[config.mk]
export PLATFORM = ihp-sg13g2
export DESIGN_NAME = alu_seq
export DESIGN_NICKNAME = d
export VERILOG_FILES = /design/src/rtl/alu_seq.sv
export SDC_FILE = /design/constraint.sdc
export NUM_CORES = 1
export LEC_CHECK = 0
export ABC_CLOCK_PERIOD_IN_PS = 1800
export BUFFER_PORTS_ARGS = -buffer_cell sg13g2_buf_2
export CAP_MARGIN = 20
export CORE_ASPECT_RATIO = 1.25
export CORE_MARGIN = 25
export CORE_UTILIZATION = 35
export CTS_CLUSTER_SIZE = 7
export DETAILED_ROUTE_END_ITERATION = 7
export GPL_ROUTABILITY_DRIVEN = 0
export PLACE_DENSITY = 0.58
export SYNTH_ARGS = -nofsm -noshare
export SYNTH_HDL_FRONTEND = slang
export SYNTH_SLANG_ARGS = --single-unit
[constraint.sdc]
create_clock -name clk -period 1.8 [get_ports clk]
set_clock_uncertainty 0.1 [all_clocks]
set_input_delay 0.36 -clock clk [delete_from_list [all_inputs] [get_ports clk]]
set_output_delay 0.36 -clock clk [all_outputs]
set_load 0.005 [all_outputs]
[src/rtl/alu_seq.sv]
// alu_seq: start/done handshaked ALU for the SAP datapath (add/sub/carry/logic/shift/rotate).
// Define ALU_SEQ_MULDIV_EN to compile in the multi-cycle shift-add MUL and restoring DIV.
module alu_seq #(
    parameter int WIDTH    = 8,
    parameter int OP_WIDTH = 4
) (
    input  logic                clk,
    input  logic                i_rst_n,
    input  logic                clk_en,
    input  logic                i_start,
    input  logic [OP_WIDTH-1:0] i_op,
    input  logic                i_latch_flags,
    input  logic [WIDTH-1:0]    i_a,
    input  logic [WIDTH-1:0]    i_t,
    output logic                o_busy,
    output logic                o_done,
    output logic [WIDTH-1:0]    o_data,
    output logic [WIDTH-1:0]    o_data_hi,
    output logic                o_zero,
    output logic                o_carry,
    output logic                o_odd,
    output logic                o_neg,
    output logic                o_ovf
);

    localparam logic [OP_WIDTH-1:0] OP_ADD = OP_WIDTH'(0);
    localparam logic [OP_WIDTH-1:0] OP_SUB = OP_WIDTH'(1);
    localparam logic [OP_WIDTH-1:0] OP_ADC = OP_WIDTH'(2);
    localparam logic [OP_WIDTH-1:0] OP_SBC = OP_WIDTH'(3);
    localparam logic [OP_WIDTH-1:0] OP_AND = OP_WIDTH'(4);
    localparam logic [OP_WIDTH-1:0] OP_OR  = OP_WIDTH'(5);
    localparam logic [OP_WIDTH-1:0] OP_XOR = OP_WIDTH'(6);
    localparam logic [OP_WIDTH-1:0] OP_SL  = OP_WIDTH'(7);
    localparam logic [OP_WIDTH-1:0] OP_SR  = OP_WIDTH'(8);
    localparam logic [OP_WIDTH-1:0] OP_ROL = OP_WIDTH'(9);
    localparam logic [OP_WIDTH-1:0] OP_ROR = OP_WIDTH'(10);
`ifdef ALU_SEQ_MULDIV_EN
    localparam logic [OP_WIDTH-1:0] OP_MUL = OP_WIDTH'(11);
    localparam logic [OP_WIDTH-1:0] OP_DIV = OP_WIDTH'(12);
    localparam int                  CNT_W  = $clog2(WIDTH);
`endif

    typedef enum logic [1:0] {
        S_IDLE,
        S_RUN,
        S_DONE
    } state_t;

    state_t state;

    logic [WIDTH:0]   sum_ext;
    logic [WIDTH-1:0] sc_lo;
    logic             sc_c;
    logic             sc_v;
    logic             sc_legal;
    logic             sc_multi;
    logic             carry_in;

    assign carry_in = o_carry & ((i_op == OP_ADC) | (i_op == OP_SBC));

    // Single-cycle result; carry-chained ops use the flag as it stands at accept.
    always_comb begin
        // NOTE: every signal driven here gets a default first, so no latch is inferred.
        sum_ext  = '0;
        sc_lo    = '0;
        sc_c     = 1'b0;
        sc_v     = 1'b0;
        sc_legal = 1'b1;
        sc_multi = 1'b0;
        case (i_op)
            OP_ADD, OP_ADC: begin
                sum_ext = {1'b0, i_a} + {1'b0, i_t} + {{WIDTH{1'b0}}, carry_in};
                sc_lo   = sum_ext[WIDTH-1:0];
                sc_c    = sum_ext[WIDTH];
                sc_v    = (i_a[WIDTH-1] == i_t[WIDTH-1]) && (sum_ext[WIDTH-1] != i_a[WIDTH-1]);
            end
            OP_SUB, OP_SBC: begin
                sum_ext = {1'b0, i_a} - {1'b0, i_t} - {{WIDTH{1'b0}}, carry_in};
                sc_lo   = sum_ext[WIDTH-1:0];
                sc_c    = sum_ext[WIDTH];
                sc_v    = (i_a[WIDTH-1] != i_t[WIDTH-1]) && (sum_ext[WIDTH-1] != i_a[WIDTH-1]);
            end
            OP_AND: sc_lo = i_a & i_t;
            OP_OR:  sc_lo = i_a | i_t;
            OP_XOR: sc_lo = i_a ^ i_t;
            OP_SL: begin
                sc_lo = {i_a[WIDTH-2:0], 1'b0};
                sc_c  = i_a[WIDTH-1];
            end
            OP_SR: begin
                sc_lo = {1'b0, i_a[WIDTH-1:1]};
                sc_c  = i_a[0];
            end
            OP_ROL: begin
                sc_lo = {i_a[WIDTH-2:0], o_carry};
                sc_c  = i_a[WIDTH-1];
            end
            OP_ROR: begin
                sc_lo = {o_carry, i_a[WIDTH-1:1]};
                sc_c  = i_a[0];
            end
`ifdef ALU_SEQ_MULDIV_EN
            OP_MUL, OP_DIV: begin
                sc_multi = 1'b1;
                sc_legal = 1'b0;
            end
`endif
            default: sc_legal = 1'b0;
        endcase
    end

`ifdef ALU_SEQ_MULDIV_EN
    // work holds {hi, lo} for MUL and {remainder, quotient} for DIV; opnd is the
    // multiplicand or divisor.
    logic [2*WIDTH-1:0] work;
    logic [2*WIDTH-1:0] work_next;
    logic [WIDTH-1:0]   opnd;
    logic [CNT_W-1:0]   cnt;
    logic               run_div;
    logic               run_latch;
    logic [WIDTH:0]     mul_sum;
    logic [WIDTH:0]     div_shift;
    logic [WIDTH:0]     div_diff;

    always_comb begin
        mul_sum   = {1'b0, work[2*WIDTH-1:WIDTH]} + (work[0] ? {1'b0, opnd} : '0);
        div_shift = {work[2*WIDTH-1:WIDTH], work[WIDTH-1]};
        div_diff  = div_shift - {1'b0, opnd};
        if (run_div) begin
            if (div_shift >= {1'b0, opnd}) begin
                work_next = {div_diff[WIDTH-1:0], work[WIDTH-2:0], 1'b1};
            end else begin
                work_next = {div_shift[WIDTH-1:0], work[WIDTH-2:0], 1'b0};
            end
        end else begin
            work_next = {mul_sum, work[WIDTH-1:1]};
        end
    end
`else
    assign o_busy = 1'b0;
`endif

    // NOTE: state is updated with non-blocking assignments only, so every register
    // sees the pre-edge values of the others.
    always_ff @(posedge clk) begin
        if (!i_rst_n) begin
            state     <= S_IDLE;
            o_done    <= 1'b0;
            o_data    <= '0;
            o_data_hi <= '0;
            o_zero    <= 1'b0;
            o_carry   <= 1'b0;
            o_odd     <= 1'b0;
            o_neg     <= 1'b0;
            o_ovf     <= 1'b0;
`ifdef ALU_SEQ_MULDIV_EN
            o_busy    <= 1'b0;
            work      <= '0;
            opnd      <= '0;
            cnt       <= '0;
            run_div   <= 1'b0;
            run_latch <= 1'b0;
`endif
        end else if (clk_en) begin
            case (state)
                S_IDLE, S_DONE: begin
                    if (i_start && !sc_multi) begin
                        state     <= S_DONE;
                        o_done    <= 1'b1;
                        o_data    <= sc_lo;
                        o_data_hi <= '0;
                        if (sc_legal && i_latch_flags) begin
                            o_zero  <= (sc_lo == '0);
                            o_carry <= sc_c;
                            o_odd   <= sc_lo[0];
                            o_neg   <= sc_lo[WIDTH-1];
                            o_ovf   <= sc_v;
                        end
                    end
`ifdef ALU_SEQ_MULDIV_EN
                    else if (i_start) begin
                        state     <= S_RUN;
                        o_busy    <= 1'b1;
                        o_done    <= 1'b0;
                        cnt       <= '0;
                        run_div   <= (i_op == OP_DIV);
                        run_latch <= i_latch_flags;
                        opnd      <= (i_op == OP_DIV) ? i_t : i_a;
                        work      <= {{WIDTH{1'b0}}, (i_op == OP_DIV) ? i_a : i_t};
                    end
`endif
                    else begin
                        state  <= S_IDLE;
                        o_done <= 1'b0;
                    end
                end
`ifdef ALU_SEQ_MULDIV_EN
                S_RUN: begin
                    work <= work_next;
                    cnt  <= cnt + 1'b1;
                    if (cnt == CNT_W'(WIDTH - 1)) begin
                        state     <= S_DONE;
                        o_busy    <= 1'b0;
                        o_done    <= 1'b1;
                        o_data    <= work_next[WIDTH-1:0];
                        o_data_hi <= work_next[2*WIDTH-1:WIDTH];
                        if (run_latch) begin
                            o_zero  <= run_div ? (work_next[WIDTH-1:0] == '0) : (work_next == '0);
                            o_carry <= run_div ? (opnd == '0) : (work_next[2*WIDTH-1:WIDTH] != '0);
                            o_odd   <= work_next[0];
                            o_neg   <= work_next[WIDTH-1];
                            o_ovf   <= 1'b0;
                        end
                    end
                end
`endif
                default: begin
                    state  <= S_IDLE;
                    o_done <= 1'b0;
                end
            endcase
        end
    end

endmodule

* Yosys cells after proc, flatten, opt, wreduce, memory -nomap -nowiden
Index checks and enable logic that the tools add are counted.
** Word-level totals
- Register bits :: 16
- Output and inout bits :: 23
- Bits of input ports :: 25
** Operators by class
- Equal/unequal tests :: 15
- Reductions and logical operators :: 14
- Mux-type cells :: 8
- Add/subtract/negate cells :: 4
- Bitwise operators :: 5
** Operators by type and width (count)
- case mux 8 bit (9 select lines) :: 1
- equality test 4 x 3 -> 1 bit, second input constant :: 4
- equality test 4 bit, second input constant :: 3
- OR reduction 11 bit :: 1
- OR reduction 2 bit :: 5
- adder 8 x 8 -> 9 bit :: 1
- adder 9 x 1 -> 9 bit :: 1
- subtractor 8 x 8 -> 9 bit :: 1
- subtractor 9 x 1 -> 9 bit :: 1
- bitwise AND 8 bit :: 1
- equality test 4 x 2 -> 1 bit, second input constant :: 2
- zero test 8 bit :: 1
- bitwise OR 8 bit :: 1
- bitwise XOR 8 bit :: 1
- equality test 4 x 1 -> 1 bit, second input constant :: 1
- zero test 4 bit :: 1
- two-way mux 2 bit :: 2
- case mux 1 bit (4 select lines) :: 1
- AND reduction 4 bit :: 1
- logical AND 1 bit :: 3
- two-way mux 1 bit :: 3
- inequality test 1 bit :: 3
- AND reduction 3 bit :: 1
- equality test 2 bit, second input constant :: 1
- 5 further kinds :: 5

* Longest topological paths before layout
Gate-level depths: netlist of run 1.
- Word-level depth :: 7
- Mapped depth :: 11
- Mapped depth without buffers :: 9

* Least setup slack after synthesis of run 1
OpenSTA, ideal clock, no wires.
- Kind :: input port to flip-flop
- Start :: input port i_t[1]
- End :: register o_zero
- Arrival :: 1.689 ns
- Required time :: 1.583 ns
- Path buffers :: 1
- Path slack :: -0.106 ns
- Stages on the path :: 10
- Library setup time :: 0.117 ns
- Path through :: buf_1 -> nand2b_1 -> a21oi_1 -> nand3_1 -> a21o_1 -> o21ai_1 -> mux2_1 -> nor4_1 -> and4_1 -> a21o_1
** Between the ends
- Cells in the longest elaborated chain, start to end :: 4
** RTL lines
- start: declaration :: RTL line 14 : input logic [WIDTH-1:0] i_t,
- subtractor 8 x 8 -> 9 bit or adder 8 x 8 -> 9 bit (tied branches) :: RTL line 78, 72
- subtractor 9 x 1 -> 9 bit or adder 9 x 1 -> 9 bit (tied branches) :: RTL line 78, 72
- case mux 8 bit (9 select lines) * :: RTL line 70 : case (i_op)
- zero test 8 bit * :: RTL line 173 : o_zero <= (sc_lo == '0);
- end signal: assignment :: RTL line 173
- end: declaration :: RTL line 19 : output logic o_zero,
Mark *: on every way between the ends. The rest lies on a longest branch, timed or not.
A chain may end at the register's enable or synchronous reset.

* Worst setup path after layout of run 1
- Start :: input port i_op[2]
- End :: register o_zero
** Between the ends
- Cells in the longest elaborated chain, start to end :: 6
** RTL lines
- start: declaration :: RTL line 11 : input logic [OP_WIDTH-1:0] i_op,
- equality test 4 x 2 -> 1 bit
- bitwise OR 1 bit :: RTL line 59 : assign carry_in = o_carry & ((i_op == OP_ADC) | (i_op == OP_SBC));
- bitwise AND 1 bit :: RTL line 59
- subtractor 9 x 1 -> 9 bit or adder 9 x 1 -> 9 bit (tied branches) :: RTL line 78, 72
- case mux 8 bit (9 select lines) :: RTL line 70
- zero test 8 bit :: RTL line 173
Several ways; a longest one is shown, not always the timed one.

==> flow_metrics.env, run 1 <==
export IMPL_run_status="complete, but fails checks"
export IMPL_violations="setup timing"
export IMPL_synth_cells=322
export IMPL_p_total_w=0.0009195
export IMPL_detail_route_wl_per_cell_um=21.90
export IMPL_syn_area_um2=3611
export IMPL_route_metal3_wl_um=4003
export IMPL_grt_max_degree=9
export IMPL_p_leak_nw=320.4
export IMPL_power_density_nw_per_um2=185.8
export IMPL_switching_share_pct=28.25
export IMPL_seq_power_share_pct=48.3
export IMPL_combPwrFrac_pct=38.1
export IMPL_metal2Wirelength_um=5860
export IMPL_layout_common_cells="104 x buf_1, 46 x buf_2, 40 x o21ai_1"
export IMPL_r2r_start="o_carry$_SDFFE_PN0P_"
export IMPL_cts_root_buf="buf_4"
export IMPL_vias=2731
export IMPL_layout_drive_gt1_share_pct=13.71
export IMPL_area_delta_synth_final_pct=37.04
export IMPL_antennaDiodeCount=0
export IMPL_grt_pass1_wl_um=15990
export IMPL_drt_pass1_iterations=4
export IMPL_hold_buffers=0
export IMPL_cts_buffers_inserted=3
export IMPL_worstMarginPinSlew_ps=260.1
export IMPL_r2r_end="o_zero$_SDFFE_PN0P_"
export IMPL_worstPathArrival_ps=1830
export IMPL_critPathKind="input port to flip-flop"
export IMPL_clk_pin_slew_ps=50
export IMPL_min_to="o_data[1]$_SDFFE_PN0P_"
export IMPL_r2r_cells=9
export IMPL_yosys_area_top_type_share_pct=19.00
export IMPL_dr_first_iter_drc_count=293
export IMPL_final_core_util_pct=50.02
export IMPL_syn_area_per_cell_um2=11.21
export IMPL_cts_buffer_depth=2
export IMPL_ant_nets=0
export IMPL_place_port_buffers=38
export IMPL_fmax_ghz=0.5357
export IMPL_yosys_area_top_type="dfrbpq_1"
export IMPL_drc_errors=0
export IMPL_grt_pass1_vias=2566
export IMPL_fp_coreArea_um2=9892
export IMPL_clockPowerShare_pct=13.6
export IMPL_route_metal4_wl_um=514
export IMPL_power_switching_w=0.0002598
export IMPL_antenna_found_initial=0
export IMPL_num_rows=29
export IMPL_seq_area_frac_synth_pct=19.00
export IMPL_die_w_um=140.8
export IMPL_track_usage_pct=6.039
export IMPL_slew_viol_final=0
export IMPL_routed_wl_um=10380
export IMPL_cell_internal_pwr_w=0.0006595
export IMPL_synth_cell_types=34
export IMPL_worst_slack_ps=-66.69
export IMPL_initial_core_util_pct=36.50
export IMPL_critPathLaunchType="input port"
export IMPL_nWellTaps=0
export IMPL_cts_tree="done"
export IMPL_nets=501
export IMPL_rrSetupSlack_ps=-40
export IMPL_critPathCaptureType="flip-flop"
export IMPL_vias_per_cell=5.762
export IMPL_whs_path_depth=2
export IMPL_yosys_warnings=1
export IMPL_synth_area_leaders="dfrbpq_1 19%, o21ai_1 10%, a21oi_1 9.5%"
export IMPL_pre_cts_ws_ps=-277.9
export IMPL_finalSetupViolCount=4
export IMPL_hp_start="o_data[1]$_SDFFE_PN0P_"
export IMPL_final_period_utilization_pct=103.7
export IMPL_hpwl_um=8714
export IMPL_path_max_fanout=6
export IMPL_grt_overflow=0
export IMPL_cap_violations=0
export IMPL_finalHoldViolations=0
export IMPL_fanout_violations=0
export IMPL_cp_required_ps=1770
export IMPL_fp_dieH_um=163.6
export IMPL_htree_num_levels=1
export IMPL_insertion_delay_ps=180
export IMPL_relSlewSlack_pct=89.63
export IMPL_min_path_type="flip-flop to flip-flop"
export IMPL_synth_seq_cells=14
export IMPL_period_needed_ps=1867
export IMPL_peakVddDrop_uv=1950
export IMPL_rsz0062_at_grt="true"
export IMPL_dieArea_um2=23040
export IMPL_layout_commonest_cell="buf_1"
export IMPL_cts_sinks=14
export IMPL_io_pin_count=48
[final cells by class]
cell class,count,area (µm²)
fillers,674,4944
tie cells,23,166.9
repair buffers,156,1339
clock buffers,3,43.55
multi-input cells,265,2640
flip-flops and latches,14,687.7
inverters,13,70.76
[timing repair]
| action | in CTS | in global routing |
|---|---|---|
| endpoints found under the setup margin | 4 | 8 |
| gates resized for setup | 8 | 6 |
| pin swaps | 5 | 14 |
| setup buffers | 3 | 9 |
[power groups by stage]
stage          Clock, W  Combinational [W]  Sequential (W)
6_report       0.000125           0.000350        0.000444
4_1_cts        0.000129           0.000335        0.000444
3_3_place_gp          0           0.000318        0.000449
5_1_grt        0.000144           0.000392        0.000445
3_5_place_dp          0           0.000323        0.000450
2_1_floorplan         0           0.000189        0.000449
[Yosys cell counts]
| library cell | count |
|---|---|
| nor3_2 | 1 |
| tielo | 1 |
| nand2b_1 | 15 |
| xnor2_1 | 7 |
| or3_1 | 4 |
| buf_8 | 1 |
| a22oi_1 | 5 |
| and2_2 | 1 |
| nor2_1 | 34 |
| a221oi_1 | 15 |
| nand3_1 | 9 |
| and4_1 | 5 |
| nor2_2 | 1 |
| nand2_1 | 18 |
| nor2b_1 | 16 |
| buf_1 | 23 |
| buf_2 | 2 |
| a21oi_1 | 38 |
| a21o_1 | 5 |
| or4_1 | 2 |
| nand4_1 | 7 |
| or2_1 | 6 |
| and2_1 | 6 |
| xor2_1 | 3 |
| nor4_1 | 4 |
| nand3b_1 | 1 |
| tiehi | 1 |
| mux2_1 | 3 |
| dfrbpq_1 | 14 |
| buf_4 | 2 |
| and3_1 | 4 |
| nor3_1 | 15 |
| o21ai_1 | 40 |
| inv_1 | 13 |
[worst max-delay path: stages]
cell and delay (ps):
buf_16 60, nor2_2 100, a221oi_1 120, or4_1 270, xor2_1 120, a221oi_1 230
nand4_1 180, nor4_2 110, and4_1 180, a21o_1 100
[per-stage QoR]
step                cell area (µm²)  hold WS [ps]  cells  TNS (ps)
global placement               4668         195.3    459     -1390
CTS                            4819         214.9    465    -39.16
finish                         4948         208.5    474    -152.6
detailed placement             4668         200.3    459     -1708
floorplan                      3765         187.8    343    -187.2
global route                   4948         242.3    474    -709.5
[cell families after synthesis]
family	share of synthesized area, %
simple gates	37.64
mux	1.508
compound gates	28.89
flops	19.00
other cells	0.4020
xor+xnor	4.020
buf+inv	8.543
[worst max-delay path by stage]
| stage | start | end | slack (ps) | cells after the start |
|---|---|---|---|---|
| after floorplan | i_op[1] | o_zero$_SDFFE_PN0P_ | -80 | 9 |
| after global placement | i_t[1] | o_zero$_SDFFE_PN0P_ | -230 | 11 |
| after detailed placement | i_t[1] | o_zero$_SDFFE_PN0P_ | -280 | 11 |
| after CTS | i_op[3] | o_zero$_SDFFE_PN0P_ | -40 | 10 |
| after global routing | i_op[2] | o_zero$_SDFFE_PN0P_ | -190 | 10 |
| final | i_op[2] | o_zero$_SDFFE_PN0P_ | -70 | 10 |
[flip-flops by register name (all words and copies together), names as in the netlist]
name     count
o_neg        1
o_ovf        1
o_carry      1
o_data       8
o_done       1
o_odd        1
o_zero       1
[routing by layer]
layer / share of wire [%] / GRT usage [%]
Metal5: 0 / 0
Metal4: 5.0 / 0.4469
Metal3: 39 / 7.743
Metal2: 56 / 17.20
No activity file was read; power rests on OpenSTA's default activity.
==> run 2, diff against run 1 <==
SKIP_LAST_GASP = 1   (was default)
==> run 2 against run 1 <==
Net effect:
- die area is the same
- design area shrank 0.48%
- clock-buffer cell count is the same
- the run still ends with setup timing unresolved
- register-to-register slack lost 20 ps
- combinational power is essentially flat
- clock power is essentially flat
- wire length shrank 0.41%
- highest routed layer unchanged
- setup slack lost 15 ps
- sequential cell count is the same
- critical path type unchanged
==> flow_metrics.env, run 2 (synthesis results as in run 1) <==
export IMPL_rsz0062_at_grt="true"
export IMPL_cts_tree="done"
export IMPL_dr_first_iter_drc_count=279
export IMPL_hpwl_um=8714
export IMPL_pre_cts_ws_ps=-277.9
export IMPL_routed_wl_um=10340
export IMPL_place_port_buffers=38
export IMPL_fp_coreArea_um2=9892
export IMPL_setup_tns_ps=-142.5
export IMPL_finalSetupViolCount=3
export IMPL_cell_internal_pwr_w=0.0006575
export IMPL_critPathLaunchType="input port"
export IMPL_critPathCaptureType="flip-flop"
export IMPL_multi_input_area_um2=2640
export IMPL_relSlewSlack_pct=89.80
export IMPL_p_leak_nw=321.6
export IMPL_layout_common_cells="104 x buf_1, 46 x buf_2, 40 x o21ai_1"
export IMPL_route_metal4_wl_um=400
export IMPL_dieArea_um2=23040
export IMPL_rrSetupSlack_ps=-60
export IMPL_cts_buffer_depth=2
export IMPL_antenna_found_initial=0
export IMPL_hold_buffers=0
export IMPL_grt_pass1_wl_um=15930
export IMPL_regMostFlops="o_data"
export IMPL_switching_share_pct=28.34
export IMPL_final_period_utilization_pct=104.5
export IMPL_nWellTaps=0
export IMPL_metal2Wirelength_um=5907
export IMPL_grt_pass1_vias=2560
export IMPL_run_status="complete, but fails checks"
export IMPL_path_max_fanout=6
export IMPL_detail_route_wl_per_cell_um=21.81
export IMPL_track_usage_pct=6.012
export IMPL_antennaDiodeCount=0
export IMPL_whs_path_depth=2
export IMPL_htree_num_levels=1
export IMPL_clk_pin_slew_ps=50
export IMPL_power_density_nw_per_um2=186.4
export IMPL_combPwrFrac_pct=37.9
export IMPL_fillers=673
export IMPL_r2r_cells=9
export IMPL_peakVddDrop_uv=1946
export IMPL_area_delta_synth_final_pct=36.38
export IMPL_ant_nets=0
export IMPL_cts_root_buf="buf_4"
export IMPL_route_metal3_wl_um=4029
export IMPL_fanout_violations=0
export IMPL_fp_dieH_um=163.6
export IMPL_grt_overflow=0
export IMPL_seq_power_share_pct=48.3
export IMPL_worstMarginPinSlew_ps=255.8
export IMPL_finalHoldViolations=0
export IMPL_worst_slack_ps=-81.72
export IMPL_critPathKind="input port to flip-flop"
export IMPL_drt_pass1_iterations=4
export IMPL_grt_max_degree=9
export IMPL_layout_drive_gt1_share_pct=13.50
export IMPL_cp_required_ps=1770
export IMPL_io_pin_count=48
export IMPL_insertion_delay_ps=180
export IMPL_seqCellArea_um2=685.8
export IMPL_die_w_um=140.8
export IMPL_min_path_type="flip-flop to flip-flop"
export IMPL_cap_violations=0
export IMPL_largest_register_ffs=8
export IMPL_worstPathArrival_ps=1850
export IMPL_violations="setup timing"
export IMPL_initial_core_util_pct=36.50
export IMPL_nets=501
export IMPL_period_needed_ps=1882
export IMPL_clockPowerShare_pct=13.8
export IMPL_vias_per_cell=5.684
export IMPL_vias=2694
export IMPL_num_rows=29
export IMPL_drc_errors=0
export IMPL_fmax_ghz=0.5314
export IMPL_cts_sinks=14
export IMPL_power_switching_w=0.0002602
export IMPL_layout_commonest_cell="buf_1"
export IMPL_slew_viol_final=0
export IMPL_cts_buffers_inserted=3
run 2: repair_timing:
action / CTS / global route
resized for setup: 4 / 8
setup buffers: 3 / 9
pin swaps: 5 / 16
setup endpoints to repair: 4 / 8
run 2: final timing paths:
path                                              from                     end
worst min-delay path            o_data[1]$_SDFFE_PN0P_  o_data[1]$_SDFFE_PN0P_
worst max-delay path                           i_op[2]     o_zero$_SDFFE_PN0P_
worst max register to register    o_carry$_SDFFE_PN0P_     o_zero$_SDFFE_PN0P_
worst min register to register  o_data[1]$_SDFFE_PN0P_  o_data[1]$_SDFFE_PN0P_
run 2: worst max-delay path, stage by stage:
cell,delay [ps]
buf_16,60
nor2_2,100
a221oi_1,110
or4_1,270
xor2_1,120
a221oi_1,240
nand4_1,190
nor4_2,110
and4_1,180
a21o_1,100
run 2: layer usage:
layer / track usage [%] / vias to the layer above / part of all wire [%]
Metal5: 0 / - / 0
Metal4: 0.4469 / 0 / 3.9
Metal3: 7.712 / 63 / 39
Metal2: 17.12 / 1191 / 57
Metal1: - / 1440 / -
run 2: power by group through the flow:
stage	logic [W]	registers [W]	clock network [W]
after global placement	0.000318	0.000449	0
final	0.000348	0.000444	0.000126
after floorplan	0.000189	0.000449	0
after CTS	0.000329	0.000444	0.000129
after detailed placement	0.000323	0.000450	0
after global routing	0.000389	0.000445	0.000143
run 2: stage by stage:
| stage | instances | total power (W) | hold slack, ps | area, µm² | util (%) |
|---|---|---|---|---|---|
| after global routing | 474 | 0.0009765 | 241.9 | 4924 | 49.78 |
| after CTS | 465 | 0.0009016 | 214.9 | 4754 | 48.06 |
| after floorplan | 343 | 0.0006383 | 187.8 | 3765 | - |
| after global placement | 459 | 0.0007677 | 195.3 | 4668 | 47.19 |
| after detailed placement | 459 | 0.0007727 | 200.3 | 4668 | 47.19 |
| final | 474 | 0.0009180 | 208.7 | 4924 | 49.78 |
run 2: area by class of cell:
type                    instances  area share [%]
repair buffers                156           26.75
inverters                      13           1.437
tie cells                      23           3.390
flip-flops and latches         14           13.93
clock buffers                   3          0.8843
multi-input cells             265           53.61
==> run 3, diff against run 2 <==
CELL_PAD_IN_SITES_DETAIL_PLACEMENT = 1   (was default)
CELL_PAD_IN_SITES_GLOBAL_PLACEMENT = 1   (was default)
PLACE_DENSITY = 0.75   (was 0.58)
SETUP_SLACK_MARGIN = 0.5   (was default)
==> run 3 against run 2 <==
Net effect:
- the flow still finishes with violations (setup timing)
- sequential power is essentially flat
- first-iteration DRC count shrank 11%
- critical path depth grew 8
- register-to-register slack lost 30 ps
- via count grew 7.9%
- maximum frequency shrank 4.1%
- final cell count grew 1.3%
- design area grew 2.8%
- clock power shrank 3%
- worst hold slack is essentially flat
==> flow_metrics.env, run 3 (synthesis results as in run 1) <==
export IMPL_worstMarginPinSlew_ps=249.1
export IMPL_antennaDiodeCount=0
export IMPL_grt_overflow=0
export IMPL_htree_num_levels=1
export IMPL_dpl_cell_area_um2=4690
export IMPL_r2r_cells=15
export IMPL_critPathCaptureType="flip-flop"
export IMPL_clk_pin_slew_ps=50
export IMPL_vias_per_cell=6.058
export IMPL_metal2Wirelength_um=6990
export IMPL_grt_pass1_wl_um=17790
export IMPL_cp_startpoint="i_op[3]"
export IMPL_regMostFlops="o_data"
export IMPL_finalSetupViolCount=7
export IMPL_routed_wl_um=12050
export IMPL_io_pin_count=48
export IMPL_ant_nets=0
export IMPL_cp_required_ps=1750
export IMPL_critPathKind="input port to flip-flop"
export IMPL_r2r_start="o_carry$_SDFFE_PN0P_"
export IMPL_nets=507
export IMPL_fp_coreArea_um2=9892
export IMPL_placedCellCount=460
export IMPL_peakVddDrop_uv=1940
export IMPL_drc_errors=0
export IMPL_critPathLaunchType="input port"
export IMPL_cts_tree="done"
export IMPL_vias=2908
export IMPL_rrSetupSlack_ps=-90
export IMPL_run_status="complete, but fails checks"
export IMPL_path_max_fanout=7
export IMPL_crit_slowest_cell="or4_1"
export IMPL_relSlewSlack_pct=90.06
export IMPL_crit_family="buffers and inverters"
export IMPL_nWellTaps=0
export IMPL_num_rows=29
export IMPL_rsz0062_at_grt="true"
export IMPL_area_delta_synth_final_pct=40.15
export IMPL_fmax_ghz=0.5094
export IMPL_whs_ps=208.4
export IMPL_route_metal3_wl_um=4527
export IMPL_place_port_buffers=38
export IMPL_cts_root_buf="buf_4"
export IMPL_antenna_found_initial=0
export IMPL_cap_violations=0
export IMPL_whs_path_depth=2
export IMPL_cts_buffers_inserted=3
export IMPL_initial_core_util_pct=36.50
export IMPL_detail_route_wl_per_cell_um=25.10
export IMPL_finalInstanceArea_um2=5060
export IMPL_fp_dieH_um=163.6
export IMPL_power_density_nw_per_um2=187.6
export IMPL_p_leak_nw=265.1
export IMPL_r2r_end="o_data[2]$_SDFFE_PN0P_"
export IMPL_fanout_violations=0
export IMPL_cpMostUsedCell="buf_1"
export IMPL_grt_max_degree=9
export IMPL_route_metal4_wl_um=528
export IMPL_die_w_um=140.8
export IMPL_cts_buffer_depth=2
export IMPL_violations="setup timing"
export IMPL_dr_first_iter_drc_count=248
export IMPL_endpoint="o_data[2]$_SDFFE_PN0P_"
export IMPL_slew_viol_final=0
export IMPL_insertion_delay_ps=170
export IMPL_worstPathArrival_ps=1910
export IMPL_min_path_type="flip-flop to flip-flop"
export IMPL_dieArea_um2=23040
export IMPL_period_needed_ps=1963
export IMPL_final_period_utilization_pct=109.1
export IMPL_finalHoldViolations=0
export IMPL_drt_pass1_iterations=5
export IMPL_layout_common_cells="101 x buf_1, 54 x buf_2, 40 x o21ai_1"
export IMPL_final_cell_count_no_fill=480
export IMPL_hold_buffers=0
export IMPL_hpwl_um=9525
export IMPL_cts_sinks=14
export IMPL_track_usage_pct=6.638
export IMPL_grt_pass1_vias=2824
export IMPL_layout_drive_gt1_share_pct=18.13
export IMPL_largest_register_ffs=8
export IMPL_crit_chain="buf_8, buf_2, inv_1, or4_1, buf_1, a21oi_1, nand2b_1, a221oi_1, buf_1, buf_1, buf_1, buf_1, buf_2, buf_1, buf_2, nor2_2, a21oi_2, nor2_1"
export IMPL_cpPeakStageDelay_ps=260
export IMPL_worst_slack_ps=-163.0
export IMPL_critical_path_buf_inv_count=11
export IMPL_layout_commonest_cell="buf_1"
export IMPL_worst_path_stages=18
-- run 3: stage by stage --
step / worst slack (ps) / total power (W) / TNS [ps] / utilization, %
after detailed placement: -270.9 / 0.0007805 / -1549 / 47.41
after global routing: -245.2 / 0.001000 / -1703 / 51.16
after global placement: -221.3 / 0.0007703 / -917.6 / 47.41
after CTS: -66.20 / 0.0009202 / -176.8 / 49.54
after floorplan: -69.95 / 0.0006487 / -156.9 / -
final: -163.0 / 0.0009495 / -426.7 / 51.16
-- run 3: layer usage --
layer | part of all wire [%] | track usage, % | vias up
Metal1 | - | - | 1445
Metal4 | 4.4 | 0.2641 | 0
Metal3 | 38 | 8.669 | 87
Metal5 | 0 | 0 | -
Metal2 | 58 | 18.93 | 1376
-- run 3: worst min-delay path by stage --
stage | from | to | slack (ps)
floorplan | o_done$_SDFFE_PN0P_ | o_done$_SDFFE_PN0P_ | 190
global placement | o_data[2]$_SDFFE_PN0P_ | o_data[2]$_SDFFE_PN0P_ | 190
detailed placement | o_done$_SDFFE_PN0P_ | o_done$_SDFFE_PN0P_ | 200
CTS | o_done$_SDFFE_PN0P_ | o_done$_SDFFE_PN0P_ | 210
global route | o_data[1]$_SDFFE_PN0P_ | o_data[1]$_SDFFE_PN0P_ | 230
finish | o_done$_SDFFE_PN0P_ | o_done$_SDFFE_PN0P_ | 210
-- run 3: power breakdown --
part | internal (W) | total, W | switching (W)
clock | 0.0000615 | 0.000122 | 0.0000603
combinational | 0.000169 | 0.000383 | 0.000213
sequential | 0.000439 | 0.000445 | 0.00000574
-- run 3: tightest hold or removal path, stage by stage (launching register included) --
cell and delay [ps]:
dfrbpq_1 180, nand2b_1 40, a21oi_1 50
-- run 3: timing repair --
item | CTS | global route
setup buffers | 13 | 4
pin swaps | 19 | 16
resized for setup | 15 | 25
endpoints found under the setup margin | 12 | 13
endpoints found under the hold margin | 0 | 0
-- run 3: cell type report --
cell class / count / area [µm²]
clock buffer: 3 / 43.55
fill: 827 / 4832
inverter: 13 / 70.76
multi-input combinational: 265 / 2703
sequential: 14 / 687.7
tie: 23 / 166.9
timing repair buffer: 162 / 1388
